$ cat config.mk
export PLATFORM = ihp-sg13g2
export DESIGN_NAME = axi4_lite_master
export DESIGN_NICKNAME = d
export VERILOG_FILES = /design/src/rtl/axi4_lite_pkg.sv /design/src/rtl/axi4_lite_master.sv
export SDC_FILE = /design/constraint.sdc
export NUM_CORES = 1
export LEC_CHECK = 0
export ABC_AREA = 1
export BUFFER_PORTS_ARGS = -buffer_cell sg13g2_buf_1
export CAP_MARGIN = 25
export CORE_UTILIZATION = 50
export CTS_BUF_LIST = sg13g2_buf_16
export DETAILED_ROUTE_END_ITERATION = 16
export PLACE_DENSITY_LB_ADDON = 0.08
export SYNTH_ARGS = -nofsm -noshare
export SYNTH_HDL_FRONTEND = slang
export SYNTH_SLANG_ARGS = --single-unit
$ cat constraint.sdc
create_clock -name clk -period 4 [get_ports clk]
set_clock_uncertainty 0.1 [all_clocks]
set_input_delay 0.6 -clock clk [delete_from_list [all_inputs] [get_ports clk]]
set_output_delay 0.6 -clock clk [all_outputs]
set_load 0.03 [all_outputs]
$ cat src/rtl/axi4_lite_pkg.sv
// Shared AXI4-Lite definitions: response codes and master FSM state encoding.
// Latency: none (types and constants only).
// Backpressure: not applicable.
package axi4_lite_pkg;

    localparam logic [1:0] RESP_OKAY   = 2'b00;
    localparam logic [1:0] RESP_EXOKAY = 2'b01;
    localparam logic [1:0] RESP_SLVERR = 2'b10;
    localparam logic [1:0] RESP_DECERR = 2'b11;

    typedef enum logic [2:0] {
        ST_IDLE    = 3'd0,
        ST_WR_REQ  = 3'd1,
        ST_WR_RESP = 3'd2,
        ST_RD_REQ  = 3'd3,
        ST_RD_RESP = 3'd4,
        ST_RSP     = 3'd5
    } master_state_t;

endpackage

$ cat src/rtl/axi4_lite_master.sv
// Single-outstanding AXI4-Lite initiator: one cmd in, one AXI transaction, one rsp beat out.
// Latency: zero-wait slave gives cmd accept at edge N, rsp_valid from cycle N+3 (4-cycle minimum turnaround).
// Backpressure: cmd_ready only in IDLE; rsp_* held stable until rsp_ready; AXI valids held until handshake.
//
// Ports:
//   clk, rst                      clock, asynchronous active-high reset
//   cmd_valid/ready/write/addr/wdata/wstrb   command stream (wdata/wstrb ignored for reads)
//   rsp_valid/ready/write/rdata/resp         response stream (rdata forced to 0 for writes)
//   aw*, w*, b*, ar*, r*          AXI4-Lite master channels; awprot/arprot tied to PROT
module axi4_lite_master
    import axi4_lite_pkg::*;
#(
    parameter logic [2:0] PROT = 3'b000
) (
    input  logic        clk,
    input  logic        rst,

    input  logic        cmd_valid,
    output logic        cmd_ready,
    input  logic        cmd_write,
    input  logic [31:0] cmd_addr,
    input  logic [31:0] cmd_wdata,
    input  logic [3:0]  cmd_wstrb,

    output logic        rsp_valid,
    input  logic        rsp_ready,
    output logic        rsp_write,
    output logic [31:0] rsp_rdata,
    output logic [1:0]  rsp_resp,

    output logic [31:0] awaddr,
    output logic [2:0]  awprot,
    output logic        awvalid,
    input  logic        awready,
    output logic [31:0] wdata,
    output logic [3:0]  wstrb,
    output logic        wvalid,
    input  logic        wready,
    input  logic [1:0]  bresp,
    input  logic        bvalid,
    output logic        bready,

    output logic [31:0] araddr,
    output logic [2:0]  arprot,
    output logic        arvalid,
    input  logic        arready,
    input  logic [31:0] rdata,
    input  logic [1:0]  rresp,
    input  logic        rvalid,
    output logic        rready
);

    master_state_t r_state;

    logic        r_awvalid;
    logic        r_wvalid;
    logic        r_bready;
    logic        r_arvalid;
    logic        r_rready;
    logic        r_aw_done;
    logic        r_w_done;
    logic [31:0] r_awaddr;
    logic [31:0] r_wdata;
    logic [3:0]  r_wstrb;
    logic [31:0] r_araddr;
    logic        r_rsp_valid;
    logic        r_rsp_write;
    logic [31:0] r_rsp_rdata;
    logic [1:0]  r_rsp_resp;

    logic w_aw_fire;
    logic w_w_fire;
    logic w_aw_complete;
    logic w_w_complete;

    assign w_aw_fire     = r_awvalid & awready;
    assign w_w_fire      = r_wvalid & wready;
    // A channel counts as complete if it finished earlier or is finishing on this edge.
    assign w_aw_complete = r_aw_done | w_aw_fire;
    assign w_w_complete  = r_w_done  | w_w_fire;

    always_ff @(posedge clk or posedge rst) begin
        if (rst) begin
            r_state     <= ST_IDLE;
            r_awvalid   <= 1'b0;
            r_wvalid    <= 1'b0;
            r_bready    <= 1'b0;
            r_arvalid   <= 1'b0;
            r_rready    <= 1'b0;
            r_aw_done   <= 1'b0;
            r_w_done    <= 1'b0;
            r_awaddr    <= '0;
            r_wdata     <= '0;
            r_wstrb     <= '0;
            r_araddr    <= '0;
            r_rsp_valid <= 1'b0;
            r_rsp_write <= 1'b0;
            r_rsp_rdata <= '0;
            r_rsp_resp  <= '0;
        end else begin
            case (r_state)
                ST_IDLE: begin
                    if (cmd_valid) begin
                        if (cmd_write) begin
                            r_awaddr    <= cmd_addr;
                            r_wdata     <= cmd_wdata;
                            r_wstrb     <= cmd_wstrb;
                            r_awvalid   <= 1'b1;
                            r_wvalid    <= 1'b1;
                            r_aw_done   <= 1'b0;
                            r_w_done    <= 1'b0;
                            r_rsp_write <= 1'b1;
                            r_state     <= ST_WR_REQ;
                        end else begin
                            r_araddr    <= cmd_addr;
                            r_arvalid   <= 1'b1;
                            r_rsp_write <= 1'b0;
                            r_state     <= ST_RD_REQ;
                        end
                    end
                end

                ST_WR_REQ: begin
                    if (w_aw_fire) begin
                        r_awvalid <= 1'b0;
                        r_aw_done <= 1'b1;
                    end
                    if (w_w_fire) begin
                        r_wvalid <= 1'b0;
                        r_w_done <= 1'b1;
                    end
                    if (w_aw_complete && w_w_complete) begin
                        r_bready <= 1'b1;
                        r_state  <= ST_WR_RESP;
                    end
                end

                ST_WR_RESP: begin
                    if (bvalid) begin
                        r_bready    <= 1'b0;
                        r_rsp_resp  <= bresp;
                        r_rsp_rdata <= '0;
                        r_rsp_valid <= 1'b1;
                        r_state     <= ST_RSP;
                    end
                end

                ST_RD_REQ: begin
                    if (arready) begin
                        r_arvalid <= 1'b0;
                        r_rready  <= 1'b1;
                        r_state   <= ST_RD_RESP;
                    end
                end

                ST_RD_RESP: begin
                    if (rvalid) begin
                        r_rready    <= 1'b0;
                        r_rsp_resp  <= rresp;
                        r_rsp_rdata <= rdata;
                        r_rsp_valid <= 1'b1;
                        r_state     <= ST_RSP;
                    end
                end

                ST_RSP: begin
                    if (rsp_ready) begin
                        r_rsp_valid <= 1'b0;
                        r_state     <= ST_IDLE;
                    end
                end

                default: begin
                    r_state <= ST_IDLE;
                end
            endcase
        end
    end

    assign cmd_ready = (r_state == ST_IDLE);
    assign awprot    = PROT;
    assign arprot    = PROT;

    assign awaddr    = r_awaddr;
    assign awvalid   = r_awvalid;
    assign wdata     = r_wdata;
    assign wstrb     = r_wstrb;
    assign wvalid    = r_wvalid;
    assign bready    = r_bready;
    assign araddr    = r_araddr;
    assign arvalid   = r_arvalid;
    assign rready    = r_rready;
    assign rsp_valid = r_rsp_valid;
    assign rsp_write = r_rsp_write;
    assign rsp_rdata = r_rsp_rdata;
    assign rsp_resp  = r_rsp_resp;

endmodule

=== Word level (Yosys, flattened, before mapping) ===
Cells that the tools add are included.

* Register bits: 146
* Bits in latches: 0
* Bits in writable memories: 0
* Bits in read-only memories: 0
* Bits of input ports: 114
* Output and inout port bits: 148
* Word-level logic and storage cells: 96
* Memories kept: 0

* Add/subtract/negate cells: 0
* $mul: 0
* Divide/modulo/power cells: 0
* Magnitude comparators: 0
* Eq/ne operators: 15
* Shift operators: 0
* Multiplexer cells: 41
* Bitwise operators: 5
* Reductions and logical operators: 19

{| class="wikitable"
|+ Operators by type and width
! operator !! number
|-
| $mux 32 || 2
|-
| $pmux 32 s2 || 1
|-
| $mux 1 || 19
|-
| $mux 3 || 6
|-
| $ne 2x2->1 const B || 9
|-
| $pmux 3 s6 || 1
|-
| $reduce_and 4->1 || 4
|-
| $reduce_and 3->1 || 5
|-
| $pmux 1 s2 || 7
|-
| $reduce_bool 2->1 || 5
|-
| $eq 3x2->1 const B || 2
|-
| $eq 3x3->1 const B || 2
|-
| $mux 2 || 3
|-
| $reduce_and 6->1 || 1
|-
| $pmux 2 s2 || 1
|-
| $eq 3x1->1 const B || 1
|-
| $logic_not 3->1 || 1
|-
| $pmux 1 s3 || 1
|-
| $reduce_bool 3->1 || 1
|-
| $and 1x1->1 || 2
|-
| $ne 2x1->1 const B || 1
|-
| $or 1x1->1 || 2
|-
| $reduce_and 2->1 || 1
|-
| $logic_and 1x1->1 || 1
|-
| $not 1->1 || 1
|}

=== Longest topological paths before layout ===
Gate-level depths: netlist of run 1.

* Depth after elaboration: 5
* Mapped depth: 11
* Mapped depth without buffers: 9

=== Worst setup path before layout of run 1 ===
OpenSTA, ideal clock, no wires.

* Path type: input to register
* Start: in rvalid
* End: reg r_rsp_rdata[10], in the netlist rsp_rdata[10]
* Library setup time: 127 ps
* Arrival: 1124 ps
* Required time: 3773 ps
* Setup slack: 2649 ps
* Cell stages on the path: 9
* Path buffers: 3
* Path through: inv_1 nand2_1 o21ai_1 inv_1 nand2_2 buf_8 buf_16 buf_16 o21ai_1

* Cells in the longest elaborated chain, start to end: 2

{| class="wikitable"
|+ Ends and longest elaborated chain
! what !! RTL line !! RTL
|-
| from (decl) || axi4_lite_master.sv:49 || <nowiki>input logic rvalid,</nowiki>
|-
| $ne 2x2->1 (no line) || - ||
|-
| $reduce_and 3->1 (no line) || - ||
|-
| to (signal assigned) || axi4_lite_master.sv:160 || <nowiki>r_rsp_rdata <= rdata;</nowiki>
|-
| to (decl) || axi4_lite_master.sv:68 || <nowiki>logic [31:0] r_rsp_rdata;</nowiki>
|}

No other way between the ends.
A chain may end at the register's enable or synchronous reset.

=== Worst setup path in the final report of run 1 ===
* Start: reg r_state[1]
* End: reg r_awaddr[14], in the netlist awaddr[14]

* Cells in the longest elaborated chain, start to end: 2

{| class="wikitable"
|+ Ends and longest elaborated chain
! what !! RTL line !! RTL
|-
| from (decl) || axi4_lite_master.sv:53 || <nowiki>master_state_t r_state;</nowiki>
|-
| from (signal assigned) || axi4_lite_master.sv:84 || <nowiki>r_state <= ST_IDLE;</nowiki>
|-
| from (signal assigned) || axi4_lite_master.sv:113 || <nowiki>r_state <= ST_WR_REQ;</nowiki>
|-
| from (signal assigned) || axi4_lite_master.sv:118 || <nowiki>r_state <= ST_RD_REQ;</nowiki>
|-
| $logic_not 3->1 || axi4_lite_master.sv:101 || <nowiki>case (r_state)</nowiki>
|-
| $reduce_and 3->1 (no line) || - ||
|-
| to (signal assigned) || axi4_lite_master.sv:105 || <nowiki>r_awaddr <= cmd_addr;</nowiki>
|-
| to (decl) || axi4_lite_master.sv:62 || <nowiki>logic [31:0] r_awaddr;</nowiki>
|}

No other way between the ends.

==> results of run 1 <==
-- worst reg2reg max path, stage by stage (launching register included) --
cell and delay, ns:
dfrbpq_1 0.26, inv_4 0.05, nand2_2 0.06, nor2_2 0.08, nand2_2 0.10, nor2_2 0.08
buf_1 0.18, buf_1 0.17, buf_1 0.17, buf_1 0.18, buf_1 0.17, nor2_1 0.05
a21oi_1 0.06
-- power groups by stage --
stage / combinational (W) / sequential (W) / clock, W
floorplan: 0.000792 / 0.00376 / 0
global placement: 0.00179 / 0.00318 / 0
detailed placement: 0.00182 / 0.00320 / 0
CTS: 0.00183 / 0.00319 / 0.00241
global route: 0.00195 / 0.00324 / 0.00248
finish: 0.00180 / 0.00319 / 0.00239
-- sequential cells by signal, indices dropped and copies added (netlist names) --
signal     flops
rsp_valid      1
rsp_rdata     32
wvalid         1
bready         1
araddr        32
wdata         32
awaddr        32
r_aw_done      1
wstrb          4
rsp_resp       2
r_state        3
rready         1
r_w_done       1
arvalid        1
awvalid        1
rsp_write      1
-- per-stage QoR --
step,setup slack (ns),total power (W)
final,2.15,0.00737
after global routing,1.91,0.00768
after CTS,2.16,0.00743
after detailed placement,1.95,0.00501
after global placement,1.99,0.00498
after floorplan,0.603,0.00455
-- final timing paths --
kind                                      startpoint                   endpoint  slack (ns)  cells after the start
setup / recovery              r_state[1]$_DFFE_PP0P_     awaddr[14]$_DFFE_PP0P_        2.15                     12
hold / removal             rsp_rdata[22]$_DFFE_PP0P_  rsp_rdata[22]$_DFFE_PP0P_        0.18                      2
setup reg to reg              r_state[1]$_DFFE_PP0P_     awaddr[14]$_DFFE_PP0P_        2.15                     12
hold reg to reg            rsp_rdata[22]$_DFFE_PP0P_  rsp_rdata[22]$_DFFE_PP0P_        0.18                      2
max in group asynchronous                        rst      wdata[20]$_DFFE_PP0P_        2.27                      6
min in group asynchronous                        rst   rsp_rdata[6]$_DFFE_PP0P_        0.59                      2
-- area by class of cell --
| type | count | area share (%) |
|---|---|---|
| clock buffer | 49 | 14.7 |
| clock inverter | 14 | 0.502 |
| inverter | 47 | 1.81 |
| multi-input combinational | 330 | 20.3 |
| sequential | 146 | 47.2 |
| tie | 6 | 0.287 |
| timing repair buffer | 319 | 15.3 |
-- cells in the mapped netlist --
cell      count  share of area, %
a21o_1        1              0.11
a21oi_1      61               4.9
a21oi_2       4              0.51
a22oi_1       1             0.096
buf_1         9              0.58
buf_16        3               1.2
buf_2         1             0.080
buf_4         3              0.38
buf_8        23               4.8
dfrbpq_1    146                63
inv_1        43               2.1
inv_2         1             0.064
inv_4         3              0.29
mux2_1       36               5.8
nand2_1      84               5.4
nand2_2       3              0.29
nand2b_1      3              0.24
nand3_1       7              0.56
nor2_1       76               4.9
nor2_2        3              0.29
nor2b_1       6              0.48
nor3_1        2              0.16
nor3_2        2              0.29
o21ai_1      41               3.3
tielo         1             0.064
-- metal layers --
metal / part of all wire (%) / up-vias / track usage, %
Metal1: - / 2604 / -
Metal2: 56 / 2227 / 24.2
Metal3: 43 / 42 / 14.6
Metal4: 0.92 / 0 / 0.0783
Metal5: 0 / - / 0
-- kinds of logic after synthesis --
group	share of synthesized area, %
AOI/OAI and AO/OA	8.90
other	0.0642
and+or+nand+nor	12.6
DFF	63.2
buffers and inverters	9.46
muxes	5.77
==> reports/metrics.yaml, run 1 <==
run_status:
  status: "finished, violations left"
  violations: "max-fanout violations"
power:
  switchingPower_w: 0.00211
  internal_power_w: 0.00526
  leakage_nw: 559
  power_switching_share_pct: 28.6
  p_per_area_nw_per_um2: 486
  p_seq_share_pct: 43.2
  power.share.clock_pct: 32.4
  power_frac_comb_pct: 24.4
  ir_worst_vdd_uv: 4230
die:
  rows: 39
  tap_cells: 0
  die_h_um: 185
  initial_core_util_pct: 51.2
  coreArea_um2: 22100
  die_area_um2: 34400
  num_io_pins: 262
  die-width_um: 185
critical_path:
  cp_slowest_cell: "dfrbpq_1"
  worstPathRequired_ns: 4.05
  path_cells: "inv_4 -> nand2_2 -> nor2_2 -> nand2_2 -> nor2_2 -> buf_1 -> buf_1 -> buf_1 -> buf_1 -> buf_1 -> nor2_1 -> a21oi_1"
  end_kind: "flop"
  cp_max_fo: 8
  crit_family: "buffers and inverters"
  crit_top_cell: "buf_1"
  crit_arrival_ns: 1.90
  crit_path_start_kind: "flop"
  path_class: "reg -> reg"
  crit_buf_inv: 6
  cpPeakStageDelay_ns: 0.26
route:
  wl_per_cell_um: 26.8
  vias: 4873
  dr_wl_metal4_um: 224
  metal3_length_um: 10500
  wl_metal2_um: 13600
  firstDrtPassIters: 4
  wl_um: 24400
  via_per_inst: 5.35
  remaining_drc_errors: 0
  drt_iter0_drc: 230
  ant_nets: 0
sta:
  tns_ns: 0
  relSlewSlack_pct: 87.5
  finalCritPeriodShare_pct: 46.3
  tightest_slew_ns: 0.312
  max_freq_mhz: 540
  layout_min_cycle_time_ns: 1.85
  setup_viol: 0
  drv_fanout: 1
  hold_viol: 0
  fin_worst_hold_slack_ns: 0.182
  rsz0062_at_grt: "no"
  final_max_slew_viol_count: 0
cells_and_area:
  final_cells: 911
  fillers: 1013
  antennaDiodeCount: 0
  multi_input_area_um2: 3080
  nets: 1013
  drive_gt1_share_pct: 7.14
  final_common_cell: "buf_1"
  fin_area_um2: 15200
  final_cell_mix: "buf_1, dfrbpq_1, nand2_1"
  fin_util_pct: 68.7
  layout-area-overhead-vs-synth_pct: 34.1
  regArea_um2: 7150
placed_design:
  portBuffers: 255
  dp_hpwl_um: 19800
  placed_cells: 848
  gp_congestion: 0.561
  dpl_cell_area_um2: 12900
logic_synthesis:
  synthesis.area_um2: 11300
  avgSynthCellArea_um2: 20.1
  synth_seq_cells: 146
  synth_seq_area_share_pct: 63.2
  syn_inst: 563
  synth_cell_types: 25
  ys_warn_count: 1
grt:
  grt_pass1_vias: 5314
  grt_pass1_wl_um: 36900
  grt_max_degree: 17
  antenna_found_initial: 0
  grt_use_total_pct: 9.47
  grt_overflow: 0
clock_tree:
  cts-root-buf: "buf_16"
  cts-resized-gates: 0
  clk_latency_ns: 0.29
  postCtsSetupBuffers: 0
  cts.clk_slew.worst_paths_ns: 0.02
  numCtsBuffers: 49
  cts_hold_buf: 0
  cts_max_path_buffers: 3
  cts_tree: "done"
  htree_num_levels: 5
  numClockSinks: 146
min_path:
  hold_path.class: "reg -> reg"
run:
  cap_violations: 0
No activity file was read; power rests on OpenSTA's default activity.
==> run 2: changes to the inputs <==
--- a/config.mk
+++ b/config.mk
@@ -8,7 +8,7 @@
 export ABC_AREA = 1
 export BUFFER_PORTS_ARGS = -buffer_cell sg13g2_buf_1
 export CAP_MARGIN = 25
-export CORE_UTILIZATION = 50
+export CORE_UTILIZATION = 45
 export CTS_BUF_LIST = sg13g2_buf_16
 export DETAILED_ROUTE_END_ITERATION = 16
 export PLACE_DENSITY_LB_ADDON = 0.08
==> constraint.sdc (replaced) <==
create_clock -name clk -period 1.7 [get_ports clk]
set_clock_uncertainty 0.1 [all_clocks]
set_input_delay 0.255 -clock clk [delete_from_list [all_inputs] [get_ports clk]]
set_output_delay 0.255 -clock clk [all_outputs]
set_load 0.03 [all_outputs]
==> run 2 against run 1 <==
Effect of this change: the run still ends with max-fanout violations unresolved; critical path depth fell by 2; via count grew 2.6%; maximum frequency up 20%; setup slack worse by 2.0 ns; routed wire length up 4.9%; final cell count increased by 1.4%; combinational power rose by 140%; first-iteration DRC count up 10%; critical path type unchanged; largest power group unchanged.
==> reports/metrics.yaml, run 2 (synthesized netlist as in run 1, its figures left out) <==
sta:
  fin_worst_hold_slack_ns: 0.0414  # was 0.182 ns
  setup_viol: 0  # unchanged
  relSlewSlack_pct: 90.7  # was 87.5%
  drv_fanout: 1  # unchanged
  max_freq_mhz: 647  # was 540 MHz
  rsz0062_at_grt: "no"  # unchanged
  tightest_slew_ns: 0.233  # was 0.312 ns
  finalCritPeriodShare_pct: 90.9  # was 46.3%
  final_max_slew_viol_count: 0  # unchanged
  layout_min_cycle_time_ns: 1.55  # was 1.85 ns
  hold_viol: 0  # unchanged
  tns_ns: 0  # unchanged
critical_path:
  r2r_start: "r_state[2]$_DFFE_PP0P_"  # was r_state[1]$_DFFE_PP0P_
  path_cells: "inv_4 -> nor3_2 -> nand2_1 -> o21ai_1 -> inv_1 -> nand2_2 -> buf_1 -> buf_1 -> nand2_1 -> o21ai_1"  # was inv_4 -> nand2_2 -> nor2_2 -> nand2_2 -> nor2_2 -> buf_1 -> buf_1 -> buf_1 -> buf_1 -> buf_1 -> nor2_1 -> a21oi_1
  path_class: "reg -> reg"  # unchanged
  cpPeakStageDelay_ns: 0.29  # was 0.26 ns
  cp-endpoint: "rsp_rdata[16]$_DFFE_PP0P_"  # was awaddr[14]$_DFFE_PP0P_
  r2r-end: "rsp_rdata[16]$_DFFE_PP0P_"  # was awaddr[14]$_DFFE_PP0P_
  cp_max_fo: 8  # unchanged
  reg2reg_slack_ns: 0.15  # was 2.15 ns
  end_kind: "flop"  # unchanged
  worstPathRequired_ns: 1.75  # was 4.05 ns
  startpoint: "r_state[2]$_DFFE_PP0P_"  # was r_state[1]$_DFFE_PP0P_
  crit_arrival_ns: 1.59  # was 1.90 ns
  reg2reg_depth: 10  # was 12
  crit_path_start_kind: "flop"  # unchanged
  cp_slowest_cell: "dfrbpq_1"  # unchanged
min_path:
  hold_path.class: "in -> reg"  # was reg -> reg
route:
  remaining_drc_errors: 0  # unchanged
  ant_nets: 0  # unchanged
  via_per_inst: 5.41  # was 5.35
  drt_iter0_drc: 254  # was 230
  wl_um: 25600  # was 24400 µm
  wl_per_cell_um: 27.7  # was 26.8 µm
  vias: 4999  # was 4873
  firstDrtPassIters: 4  # unchanged
die:
  tap_cells: 0  # unchanged
  die-width_um: 194  # was 185 µm
  initial_core_util_pct: 46.2  # was 51.2%
  coreArea_um2: 24500  # was 22100 µm²
  rows: 41  # was 39
  die_h_um: 194  # was 185 µm
  num_io_pins: 262  # unchanged
  die_area_um2: 37500  # was 34400 µm²
placed_design:
  gp_congestion: 0.600  # was 0.561
  portBuffers: 255  # unchanged
  dp_hpwl_um: 20400  # was 19800 µm
grt:
  antenna_found_initial: 0  # unchanged
  grt_use_total_pct: 9.04  # was 9.47%
  grt_max_degree: 17  # unchanged
  grt_pass1_wl_um: 38100  # was 36900 µm
  grt_pass1_vias: 5385  # was 5314
  grt_overflow: 0  # unchanged
cells_and_area:
  fin_util_pct: 62.6  # was 68.7%
  layout-area-overhead-vs-synth_pct: 35.5  # was 34.1%
  final_cell_mix: "buf_1, dfrbpq_1, nand2_1"  # unchanged
  antennaDiodeCount: 0  # unchanged
  drive_gt1_share_pct: 8.44  # was 7.14%
  nets: 1026  # was 1013
  final_common_cell: "buf_1"  # unchanged
run_status:
  status: "finished, violations left"  # unchanged
  violations: "max-fanout violations"  # unchanged
clock_tree:
  cts_tree: "done"  # unchanged
  cts-root-buf: "buf_16"  # unchanged
  cts-resized-gates: 0  # unchanged
  cts_max_path_buffers: 3  # unchanged
  postCtsSetupBuffers: 0  # unchanged
  htree_num_levels: 5  # unchanged
  cts_hold_buf: 0  # unchanged
  numClockSinks: 146  # unchanged
  clk_latency_ns: 0.29  # about the same
  cts.clk_slew.worst_paths_ns: 0.02  # about the same
  numCtsBuffers: 49  # unchanged
power:
  p_seq_share_pct: 42.8  # was 43.2%
  ir_worst_vdd_uv: 10800  # was 4230 µV
  power_switching_share_pct: 28.7  # was 28.6%
  power_frac_comb_pct: 24.8  # was 24.4%
  internal_power_w: 0.0124  # was 0.00526 W
  leakage_nw: 693  # was 559 nW
  p_per_area_nw_per_um2: 1140  # was 486 nW/µm²
  switchingPower_w: 0.00500  # was 0.00211 W
  power.share.clock_pct: 32.3  # was 32.4%
run:
  cap_violations: 0  # unchanged
run 2: how the worst min path moves through the flow:
stage                                          from                   endpoint  slack (ns)  depth (start not counted)
after global routing                      rdata[20]  rsp_rdata[20]$_DFFE_PP0P_       0.007                          3
after global placement     rsp_rdata[1]$_DFFE_PP0P_   rsp_rdata[1]$_DFFE_PP0P_        0.18                          2
after detailed placement  rsp_rdata[21]$_DFFE_PP0P_  rsp_rdata[21]$_DFFE_PP0P_        0.18                          2
after floorplan               r_aw_done$_DFFE_PP0P_      r_aw_done$_DFFE_PP0P_        0.18                          2
final                                     rdata[20]  rsp_rdata[20]$_DFFE_PP0P_        0.04                          3
after CTS                                 rdata[20]  rsp_rdata[20]$_DFFE_PP0P_       0.009                          3
run 2: per-stage QoR:
step	cells	total power (W)	setup slack [ns]	instance area [µm²]
final	924	0.0174	0.155	15300
after global routing	924	0.0182	0.0212	15300
after CTS	924	0.0176	0.157	15300
after detailed placement	861	0.0119	0.184	13000
after global placement	860	0.0118	0.261	13000
after floorplan	568	0.0107	0.474	11400
run 2: cell type report:
cell class                      instances  area, µm²
Fill cell                            1218       9140
Sequential cell                       146       7150
Multi-Input combinational cell        330       3080
Timing Repair Buffer                  332       2470
Clock buffer                           49       2220
Inverter                               47        279
Clock inverter                         14       76.2
Tie cell                                6       43.5
run 2: critical path, delay by kind of cell, from the launching register on:
family | cells | cell delay [ns]
AOI/OAI and AO/OA | 2 | 0.13
buffers and inverters | 4 | 0.46
DFF | 1 | 0.29
and+or+nand+nor | 4 | 0.43
run 2: power groups by stage:
stage / logic, W / registers [W] / clock network [W]
after floorplan: 0.00186 / 0.00882 / 0
after global placement: 0.00430 / 0.00748 / 0
after detailed placement: 0.00437 / 0.00749 / 0
after CTS: 0.00440 / 0.00749 / 0.00570
after global routing: 0.00471 / 0.00761 / 0.00585
final: 0.00433 / 0.00747 / 0.00564
run 2: routing by layer:
layer	vias to the layer above	GRT usage, %	routed length (µm)
Metal2	2298	22.6	13700
Metal3	57	14.4	11600
Metal1	2644	-	-
Metal5	-	0	0
Metal4	0	0	286
==> run 3: changes to the inputs <==
--- a/config.mk
+++ b/config.mk
@@ -8,8 +8,10 @@
 export ABC_AREA = 1
 export BUFFER_PORTS_ARGS = -buffer_cell sg13g2_buf_1
 export CAP_MARGIN = 25
-export CORE_UTILIZATION = 45
-export CTS_BUF_LIST = sg13g2_buf_16
+export CELL_PAD_IN_SITES_DETAIL_PLACEMENT = 0
+export CELL_PAD_IN_SITES_GLOBAL_PLACEMENT = 1
+export CORE_UTILIZATION = 36
+export CTS_BUF_LIST = sg13g2_buf_4
 export DETAILED_ROUTE_END_ITERATION = 16
 export PLACE_DENSITY_LB_ADDON = 0.08
 export SYNTH_ARGS = -nofsm -noshare
==> run 3 against run 2 <==
Effect of this change: the run still ends with max-fanout violations unresolved; via count increased by 6.4%; register-to-register slack improved by 0.03 ns; largest power group unchanged; first-iteration DRC count down 36%; final cell count rose by 11%; clock power fell by 66%; maximum frequency is 2.2% higher.
==> reports/metrics.yaml, run 3 (synthesized netlist as in run 1, its figures left out) <==
cells_and_area:
  final_cell_mix: "buf_1, dfrbpq_1, dlygate4sd3_1"  # was buf_1, dfrbpq_1, nand2_1
  multi_input_area_um2: 3080  # unchanged
  drive_gt1_share_pct: 7.71  # was 8.44%
  layout-area-overhead-vs-synth_pct: 37.1  # was 35.5%
  fin_util_pct: 50.5  # was 62.6%
  nets: 1126  # was 1026
  regArea_um2: 7150  # unchanged
  final_common_cell: "buf_1"  # unchanged
  fillers: 1753  # was 1218
  antennaDiodeCount: 0  # unchanged
die:
  tap_cells: 0  # unchanged
  die_area_um2: 45100  # was 37500 µm²
  die-width_um: 212  # was 194 µm
  coreArea_um2: 30700  # was 24500 µm²
  rows: 46  # was 41
  num_io_pins: 262  # unchanged
  die_h_um: 212  # was 194 µm
  initial_core_util_pct: 36.8  # was 46.2%
sta:
  worst_slack_ns: 0.188  # was 0.155 ns
  tns_ns: 0  # unchanged
  relSlewSlack_pct: 90.1  # was 90.7%
  drv_fanout: 1  # unchanged
  hold_viol: 0  # unchanged
  rsz0062_at_grt: "no"  # unchanged
  finalCritPeriodShare_pct: 89.0  # was 90.9%
  setup_viol: 0  # unchanged
  tightest_slew_ns: 0.248  # was 0.233 ns
  max_freq_mhz: 661  # was 647 MHz
  layout_min_cycle_time_ns: 1.51  # was 1.55 ns
  final_max_slew_viol_count: 0  # unchanged
critical_path:
  crit_family: "simple AND/OR/NAND/NOR gates"  # was buffers and inverters
  crit_arrival_ns: 1.67  # was 1.59 ns
  cpPeakStageDelay_ns: 0.28  # was 0.29 ns
  reg2reg_depth: 10  # unchanged
  cp_max_fo: 7  # was 8
  path_cells: "inv_4 -> nor3_2 -> nand2_1 -> o21ai_1 -> inv_1 -> nand2_2 -> buf_1 -> buf_1 -> nand2_1 -> o21ai_1"  # unchanged
  crit_path_start_kind: "flop"  # unchanged
  worstPathRequired_ns: 1.85  # was 1.75 ns
  crit_buf_inv: 4  # unchanged
  worstSetupPathDepth: 10  # unchanged
  path_class: "reg -> reg"  # unchanged
  end_kind: "flop"  # unchanged
  cp_slowest_cell: "dfrbpq_1"  # unchanged
clock_tree:
  clk_latency_ns: 0.38  # was 0.29 ns
  numClockSinks: 146  # unchanged
  cts_max_path_buffers: 3  # unchanged
  cts.clk_slew.worst_paths_ns: 0.04  # was 0.02 ns
  htree_num_levels: 5  # unchanged
  cts_tree: "done"  # unchanged
  cts-root-buf: "buf_4"  # was buf_16
  numCtsBuffers: 49  # unchanged
  cts-resized-gates: 0  # unchanged
run_status:
  violations: "max-fanout violations"  # unchanged
  status: "finished, violations left"  # unchanged
grt:
  grt_overflow: 0  # unchanged
  grt_max_degree: 17  # unchanged
  grt_pass1_vias: 5719  # was 5385
  grt_pass1_wl_um: 40500  # was 38100 µm
  antenna_found_initial: 0  # unchanged
  grt_use_total_pct: 7.96  # was 9.04%
power:
  ir_worst_vdd_uv: 8640  # was 10800 µV
  leakage_nw: 1050  # was 693 nW
  p_per_area_nw_per_um2: 897  # was 1140 nW/µm²
placed_design:
  gp_congestion: 0.584  # was 0.600
  pre_cts_slack_ns: 0.207  # was 0.184 ns
  portBuffers: 255  # unchanged
  dp_hpwl_um: 21600  # was 20400 µm
route:
  wl_um: 27500  # was 25600 µm
  drt_iter0_drc: 162  # was 254
  ant_nets: 0  # unchanged
  firstDrtPassIters: 4  # unchanged
  wl_per_cell_um: 26.8  # was 27.7 µm
  vias: 5319  # was 4999
  remaining_drc_errors: 0  # unchanged
  via_per_inst: 5.19  # was 5.41
min_path:
  hold_path.class: "in -> reg"  # unchanged
  holdPathStages: 4  # was 3
run:
  cap_violations: 0  # unchanged
run 3: cell count changes in the layout (fill, tap and decap cells not counted):
cell / before / now
dlygate4sd3_1: 0 / 103
buf_16: 49 / 0
buf_4: 0 / 49
buf_1: 320 / 316
buf_8: 3 / 5
buf_2: 9 / 8
run 3: cell type report:
class                      instances  share of cell area, %
sequential                       146                   46.1
timing repair buffer             432                   26.9
multi-input combinational        330                   19.9
clock buffer                      49                   4.59
inverter                          47                   1.80
clock inverter                    14                  0.491
tie                                6                  0.281
run 3: where the power goes:
group | total [W] | internal, W | switching (W)
registers | 0.00747 | 0.00687 | 0.000600
logic | 0.00451 | 0.00150 | 0.00301
clock network | 0.00194 | 0.00108 | 0.000868
total | 0.0139 | 0.00944 | 0.00448
run 3: repair_timing:
item / in CTS / in global routing
endpoints found under the hold margin: 134 / 1
hold buffers: 102 / 1
setup buffers: 0 / 0
run 3: worst paths after layout:
kind                                      startpoint                   endpoint  slack (ns)
max                           r_state[2]$_DFFE_PP0P_   rsp_rdata[1]$_DFFE_PP0P_        0.19
min                                         rresp[1]    rsp_resp[1]$_DFFE_PP0P_        0.04
max reg2reg                   r_state[2]$_DFFE_PP0P_   rsp_rdata[1]$_DFFE_PP0P_        0.19
min reg2reg                rsp_rdata[22]$_DFFE_PP0P_  rsp_rdata[22]$_DFFE_PP0P_        0.19
max in group asynchronous                        rst  rsp_rdata[29]$_DFFE_PP0P_        0.96
min in group asynchronous                        rst     awaddr[12]$_DFFE_PP0P_        0.15
run 3: metrics by stage:
step | power (W) | cells | hold slack (ns) | cell area, µm²
after floorplan | 0.0107 | 568 | 0.182 | 11400
after global placement | 0.0119 | 858 | 0.177 | 13000
after detailed placement | 0.0119 | 858 | 0.180 | 13000
after CTS | 0.0141 | 1023 | 0.000177 | 15500
after global routing | 0.0146 | 1024 | 0.00739 | 15500
final | 0.0139 | 1024 | 0.0354 | 15500
run 3: per-layer routing:
metal	GRT usage (%)	vias up	wire, µm
Metal4	0	0	195
Metal5	0	-	0
Metal3	12.9	48	12400
Metal1	-	2833	-
Metal2	19.6	2438	14800
run 3: worst reg2reg max path, stage delays in order (launching register included):
cell	delay, ns
dfrbpq_1	0.28
inv_4	0.06
nor3_2	0.18
nand2_1	0.10
o21ai_1	0.07
inv_1	0.06
nand2_2	0.09
buf_1	0.14
buf_1	0.17
nand2_1	0.09
o21ai_1	0.05
